$ cat src/rtl/inv_seq_pkg.sv
// Shared types and defaults for the double-inverter test sequencer.
package inv_seq_pkg;

  localparam int DEF_MAX_WAIT = 255;
  localparam int DEF_CNT_W    = 8;

  localparam logic SEL_RISE = 1'b0;
  localparam logic SEL_FALL = 1'b1;

  typedef enum logic [2:0] {
    IDLE   = 3'd0,
    PRESET = 3'd1,
    RISE   = 3'd2,
    FALL   = 3'd3,
    DONE   = 3'd4
  } inv_seq_state_t;

endpackage

$ cat src/rtl/sync_2ff.sv
// Two-flop synchronizer for a single asynchronous bit, cleared to 0 by reset.
module sync_2ff (
  input  logic clk,
  input  logic rst_n,
  input  logic d,
  output logic q
);

  logic meta;

  always_ff @(posedge clk or negedge rst_n) begin
    if (!rst_n) begin
      meta <= 1'b0;
      q    <= 1'b0;
    end else begin
      meta <= d;
      q    <= meta;
    end
  end

endmodule

$ cat src/rtl/inv_test_sequencer.sv
// Drives a stimulus edge into the inverter loop and times how long the
// synchronized return takes to follow, for both the rising and falling edge.
module inv_test_sequencer
  import inv_seq_pkg::*;
#(
  parameter int MAX_WAIT = DEF_MAX_WAIT,
  parameter int CNT_W    = DEF_CNT_W
) (
  input  logic             clk,
  input  logic             rst_n,
  input  logic             ena,
  input  logic             start,
  input  logic             sample_in,
  input  logic             sel,
  output logic             stim_out,
  output logic             busy,
  output logic             done,
  output logic             pass,
  output logic             timeout,
  output logic [CNT_W-1:0] result
);

  localparam logic [CNT_W-1:0] MAX_CNT = CNT_W'(MAX_WAIT);

  inv_seq_state_t   state;
  logic [CNT_W-1:0] cnt;
  logic [CNT_W-1:0] rise_delay;
  logic [CNT_W-1:0] fall_delay;
  logic             start_q;
  logic             smp_s;
  logic             start_edge;

  sync_2ff u_sync (
    .clk   (clk),
    .rst_n (rst_n),
    .d     (sample_in),
    .q     (smp_s)
  );

  assign start_edge = start & ~start_q;
  assign result     = (sel == SEL_FALL) ? fall_delay : rise_delay;

  always_ff @(posedge clk or negedge rst_n) begin
    if (!rst_n) begin
      state      <= IDLE;
      cnt        <= '0;
      start_q    <= 1'b0;
      stim_out   <= 1'b0;
      busy       <= 1'b0;
      done       <= 1'b0;
      pass       <= 1'b0;
      timeout    <= 1'b0;
      rise_delay <= '0;
      fall_delay <= '0;
    end else begin
      start_q <= start;
      // Disabling the tile aborts any measurement but keeps the last results.
      if (!ena) begin
        state    <= IDLE;
        cnt      <= '0;
        stim_out <= 1'b0;
        busy     <= 1'b0;
      end else begin
        case (state)
          IDLE, DONE: begin
            if (start_edge) begin
              state      <= PRESET;
              cnt        <= '0;
              busy       <= 1'b1;
              done       <= 1'b0;
              pass       <= 1'b0;
              timeout    <= 1'b0;
              rise_delay <= '0;
              fall_delay <= '0;
            end
          end

          PRESET: begin
            if (!smp_s) begin
              state    <= RISE;
              cnt      <= '0;
              stim_out <= 1'b1;
            end else if (cnt == MAX_CNT) begin
              state   <= DONE;
              busy    <= 1'b0;
              done    <= 1'b1;
              timeout <= 1'b1;
            end else begin
              cnt <= cnt + 1'b1;
            end
          end

          RISE: begin
            if (smp_s) begin
              state      <= FALL;
              rise_delay <= cnt;
              cnt        <= '0;
              stim_out   <= 1'b0;
            end else if (cnt == MAX_CNT) begin
              state      <= DONE;
              rise_delay <= MAX_CNT;
              stim_out   <= 1'b0;
              busy       <= 1'b0;
              done       <= 1'b1;
              timeout    <= 1'b1;
            end else begin
              cnt <= cnt + 1'b1;
            end
          end

          FALL: begin
            if (!smp_s) begin
              state      <= DONE;
              fall_delay <= cnt;
              busy       <= 1'b0;
              done       <= 1'b1;
              pass       <= 1'b1;
            end else if (cnt == MAX_CNT) begin
              state      <= DONE;
              fall_delay <= MAX_CNT;
              busy       <= 1'b0;
              done       <= 1'b1;
              timeout    <= 1'b1;
            end else begin
              cnt <= cnt + 1'b1;
            end
          end

          default: begin
            state    <= IDLE;
            cnt      <= '0;
            stim_out <= 1'b0;
            busy     <= 1'b0;
          end
        endcase
      end
    end
  end

endmodule

$ cat config.mk
export PLATFORM = asap7
export DESIGN_NAME = inv_test_sequencer
export DESIGN_NICKNAME = d
export VERILOG_FILES = /design/src/rtl/inv_seq_pkg.sv /design/src/rtl/sync_2ff.sv /design/src/rtl/inv_test_sequencer.sv
export SDC_FILE = /design/constraint.sdc
export NUM_CORES = 1
export LEC_CHECK = 0
export BUFFER_PORTS_ARGS = -buffer_cell BUFx2_ASAP7_75t_R
export CAP_MARGIN = 20
export CORE_MARGIN = 1.5
export CORE_UTILIZATION = 54
export CORNER = BC
export CTS_CLUSTER_DIAMETER = 20
export DETAILED_ROUTE_END_ITERATION = 12
export PLACE_DENSITY_LB_ADDON = 0.05
export SLEW_MARGIN = 20
export SYNTH_ARGS = -nofsm -noshare
export SYNTH_HDL_FRONTEND = slang
export SYNTH_SLANG_ARGS = --single-unit
$ cat constraint.sdc
# times in ps, capacitances in fF
create_clock -name clk -period 180 [get_ports clk]
set_input_delay 54 -clock clk [delete_from_list [all_inputs] [get_ports clk]]
set_output_delay 54 -clock clk [all_outputs]
set_load 0.5 [all_outputs]
* Yosys cells after proc, flatten, opt, wreduce, memory -nomap -nowiden
Cells that the tools add are included. W data, S select, Z words.
Word-level totals: ROM bits 0, memories 0, logic and storage cells 93, input port bits 6, bits in registers 35, bits in writable memories 0, bits in latches 0
Cells by class: $lt $le $gt $ge 0, div/mod/pow operators 0, add/sub/neg operators 1, reduce and logical (&&, ||, !) cells 16, shift-type cells 0, multiplexer cells 43, bitwise logic cells 2, multipliers 0, eq/ne operators 19
Operators by type and width (count):
- $mux W8 | 10
- $pmux W8 S2 | 2
- $pmux W8 S4 | 1
- $mux W1 | 18
- $mux W3 | 6
- $ne A3 B3 Y1 const B | 4
- $pmux W3 S4 | 1
- $reduce_and A4 Y1 | 3
- $reduce_and A5 Y1 | 2
- $ne A3 B2 Y1 const B | 3
- $add A8 B1 Y8 const B | 1
- $eq A8 B8 Y1 const B | 1
- $ne A2 B2 Y1 const B | 4
- $pmux W1 S4 | 2
- $eq A3 B2 Y1 const B | 2
- $pmux W1 S3 | 2
- $reduce_and A3 Y1 | 2
- $ne A2 B1 Y1 const B | 2
- $ne A4 B3 Y1 const B | 1
- $reduce_bool A2 Y1 | 2
- $reduce_bool A4 Y1 | 1
- $reduce_or A2 Y1 | 2
- $eq A3 B1 Y1 const B | 1
- $eq A3 B3 Y1 const B | 1
- 7 further kinds | 7

* Depth between registers and ports, before layout
word-level depth 5, mapped depth 8, depth with buffers taken out 5

* Modules after synthesis
Synthesis repeated with hierarchy kept, for this count alone.
Second synthesis, totals: cells, all modules 224, area, all modules 31.274 um^2
Modules (own cells, without submodules):
- inv_test_sequencer | times used 1, sequential area each 12.510 um^2, cells an instance 219, area each 30.326 um^2
- sync_2ff | times used 1, sequential area each 0.758 um^2, cells an instance 5, area each 0.948 um^2

* Least setup slack after synthesis
OpenSTA, ideal clock, no wires.
kind reg-to-reg, from reg cnt[0], to reg rise_delay[4], data arrival time 194.5 ps, required time 165.4 ps, cell stages (with the launch flop) 7, setup time 14.6 ps, path slack -29.2 ps, cell sequence DFFASRHQNx1 -> OR4x2 -> OR3x2 -> AO211x2 -> BUFx6f -> AOI211x1 -> AO21x2
On the way: longest elaborated chain between the ends 3
RTL lines:
- from (decl) | line inv_test_sequencer.sv:26 | logic [CNT_W-1:0] cnt;
- from (signal assigned) | line inv_test_sequencer.sv:89 | cnt <= cnt + 1'b1;
- from (signal assigned) | line inv_test_sequencer.sv:107 | cnt <= cnt + 1'b1;
- from (signal assigned) | line inv_test_sequencer.sv:125 | cnt <= cnt + 1'b1;
- $eq A8 B8 Y1 | line inv_test_sequencer.sv:99 | end else if (cnt == MAX_CNT) begin
- $ne A3 B2 Y1 (no source line)
- $reduce_and A4 Y1 (no source line)
- to (signal assigned) | line inv_test_sequencer.sv:96 | rise_delay <= cnt;
- to (decl) | line inv_test_sequencer.sv:27 | logic [CNT_W-1:0] rise_delay;
No other way between the ends. A chain may end at the register's enable or synchronous reset.

* Worst setup path after layout
from reg state[1], to reg fall_delay[5]
On the way: longest elaborated chain between the ends 4
RTL lines:
- from (decl) | line inv_test_sequencer.sv:25 | inv_seq_state_t state;
- from (signal assigned) | line inv_test_sequencer.sv:45 | state <= IDLE;
- from (signal assigned) | line inv_test_sequencer.sv:59 | state <= IDLE;
- from (signal assigned) | line inv_test_sequencer.sv:67 | state <= PRESET;
- $eq A3 B3 Y1 / $logic_not A3 Y1 (equally long branches) | line inv_test_sequencer.sv:64 | case (state)
- $reduce_or A2 Y1 | line inv_test_sequencer.sv:64
- $ne A2 B2 Y1 (no source line) / $reduce_bool A2 Y1 (equally long branches)
- $reduce_and A4 Y1 (no source line)
- to (signal assigned) | line inv_test_sequencer.sv:114 | fall_delay <= cnt;
- to (decl) | line inv_test_sequencer.sv:28 | logic [CNT_W-1:0] fall_delay;
Parallel ways exist; a longest one is shown, timed or not.

==> impl_metrics.ini <==
[power]
p_switching_uw = 216
swShare = 0.355
leakagePower_uw = 0.0249
pwr-share-comb = 0.314
p_int_uw = 391
power_frac_seq = 0.371
total_power_uw = 607
p_clk_frac = 0.315
ir_drop_v = 0.00558
powerDensity_nw_per_um2 = 15000

[placement]
globalplace.congestion = 0.529
io_buffers = 18
post-place-ws_ps = -11.0
hpwl_um = 469

[finish]
fill_cells = 296
multiInputGateArea_sq_um = 15.0
regArea_sq_um = 13.3
syn_to_final_growth_pct = 32.3
layout.nets = 326
drive_gt1_frac = 0.449
num_antenna_cells = 0

[synth]
synthTopCellsByArea = DFFASRHQNx1, OA211x2, AO21x1
synth_area_leader_cell = DFFASRHQNx1
ys.flop_type = DFFASRHQNx1
synthTopCellsByCount = DFFASRHQNx1, INVx1, AO21x1
async_flop_share = 1.00
ys_warn_count = 1
yosysSeqAreaShare = 0.434
yosysTopAreaCellShare = 0.434
syn_inst = 219
synth_area_sq_um = 30.6
ys_ff_latch = 35
synthDistinctLibCells = 31
syn_avg_cell_area_sq_um = 0.140
synth.most_common_cell = DFFASRHQNx1

[routing]
routedWlPerCell_um = 1.68
m3_wirelength_um = 320
vias_per_cell = 6.51
m4WireLength_um = 51
drt-pass1-iter-count = 4
first_iter_violations = 50
antenna_left = 0
wl_m2_um = 246
drcViolationCount = 0
wl_um = 631
vias = 2442

[outcome]
violations = negative setup slack
status = finished, violations left

[cts]
numCtsBuffers = 5
cts_max_level = 2
clock_path_buffers = 2
cts_tree = built
clock_latency_ps = 39
cts.sinks = 35
hold_buffers = 0
clockRootBuffer = BUFx2
clkTransAtPathRegs_ps = 25

[sta]
hold_viol_final = 0
final_max_slew_viol_count = 0
skew_ps = 3.58
holdWs_ps = 11.1
finalSetupViolCount = 27
setup_tns_ps = -236
worst_pin_slew_ps = 116
layout_min_cycle_time_ps = 193
fmax_mhz = 5170
rsz0062_at_grt = true
relSlewSlack = 0.637
fin_crit_sh = 1.07
layout_setup_ws_ps = -13.5

[floorplan]
die-area_sq_um = 111
initial_core_util = 0.558
die_x_um = 10.5
dieHeight_um = 10.5
ioPinCount = 19
row_count = 27
core-area_sq_um = 54.7

[hold_path]
worstHoldStart = sample_in
hold_end = u_sync.meta
hp-class = input port to register
holdPathStages = 1

[grt]
gr-total-overflow = 0
grtUsagem3 = 0.144
grt_pass1_wl_um = 1000
grt_use_total = 0.0704
grt_util_m2 = 0.162
grt_max_degree = 36
busiest_layer = M2
grt_pass1_vias = 2199
grt_use_m4 = 0.0201

[job]
maxCapViolations = 0

[worst_setup_path]
crit_path_start_kind = register
path_class = register to register
r2r_slack_ps = -13
endpoint_kind = register
worstPathMaxFanout = 8
reg2reg_to = fall_delay[5]
cp.required_ps = 207
r2r_cells = 6
arrival_ps = 220
r2r-start = state[1]
==> cell type report <==
class | count | area share
Multi-Input combinational cell | 138 | 0.370
Clock buffer | 6 | 0.0148
Sequential cell | 35 | 0.328
Clock inverter | 2 | 0.00433
Timing Repair Buffer | 75 | 0.172
Inverter | 30 | 0.0346
Tie cell | 35 | 0.0379
Tap cell | 54 | 0.0389
==> cells by family (layout without fill, tap and decap cells) <==
group                      count (synthesis)  count (layout)  synth area share
AOI/OAI and AO/OA                         77              77             0.285
adders and majority gates                  1               1           0.00429
buffers and inverters                     45             113            0.0868
DFF                                       35              35             0.434
other                                      1              35           0.00143
and+or+nand+nor                           60              60             0.188
==> sequential cells by signal, summed over array words and instances (netlist names), 3 cells and up <==
name / count
cnt: 8
fall_delay: 8
rise_delay: 8
state: 3
==> power by group through the flow <==
stage | combinational, uW | clock [uW] | sequential [uW]
2_1_floorplan | 116 | 0 | 231
3_3_place_gp | 162 | 0 | 233
3_5_place_dp | 163 | 0 | 233
4_1_cts | 178 | 192 | 225
5_1_grt | 198 | 203 | 226
6_report | 190 | 191 | 225
==> metal layers <==
layer	share of wire	up-vias
M1	-	924
M7	0	-
M6	0	0
M5	0.019	0
M2	0.39	1363
M3	0.51	136
M4	0.081	19
==> worst max-delay path, stage by stage (launching register included) <==
cell,delay [ps]
DFFASRHQNx1,60
NOR2x1,21
AO32x1,29
OA211x2,29
BUFx6f,18
NOR2x1,9
AO21x1,12
==> cells in the final DEF, fill, tap and decap left out, types with 6 or more instances in the layout <==
cell	count
NOR2x1	10
BUFx6f	9
BUFx2	15
INVx1	27
TIEHIx1	35
OA21x2	15
AO21x1	20
OA211x2	19
NAND2x1	13
BUFx3	56
DFFASRHQNx1	35
AOI211x1	6
==> worst max path at each step <==
stage / startpoint / to / slack, ps / cells after the start
after floorplan: cnt[0] / rise_delay[4] / -29 / 6
after global placement: state[0] / fall_delay[6] / -9 / 6
after detailed placement: state[0] / fall_delay[3] / -11 / 6
after CTS: state[0] / fall_delay[6] / -12 / 6
after global routing: state[0] / fall_delay[3] / -16 / 6
final: state[1] / fall_delay[5] / -13 / 6
==> per-stage QoR <==
step	util	std cells	area, sq um
after floorplan	-	253	32.5
after global placement	0.689	351	37.7
after detailed placement	0.689	351	37.7
after CTS	0.725	370	39.7
after global routing	0.739	375	40.4
final	0.739	375	40.4
==> repair_timing <==
item	CTS	global route
hold endpoints to repair	0	0
setup buffers	10	6
setup endpoints to repair	32	35
resized for setup	14	10
cloned	1	0
pin swaps	20	16
No activity file was read; power rests on OpenSTA's default activity.
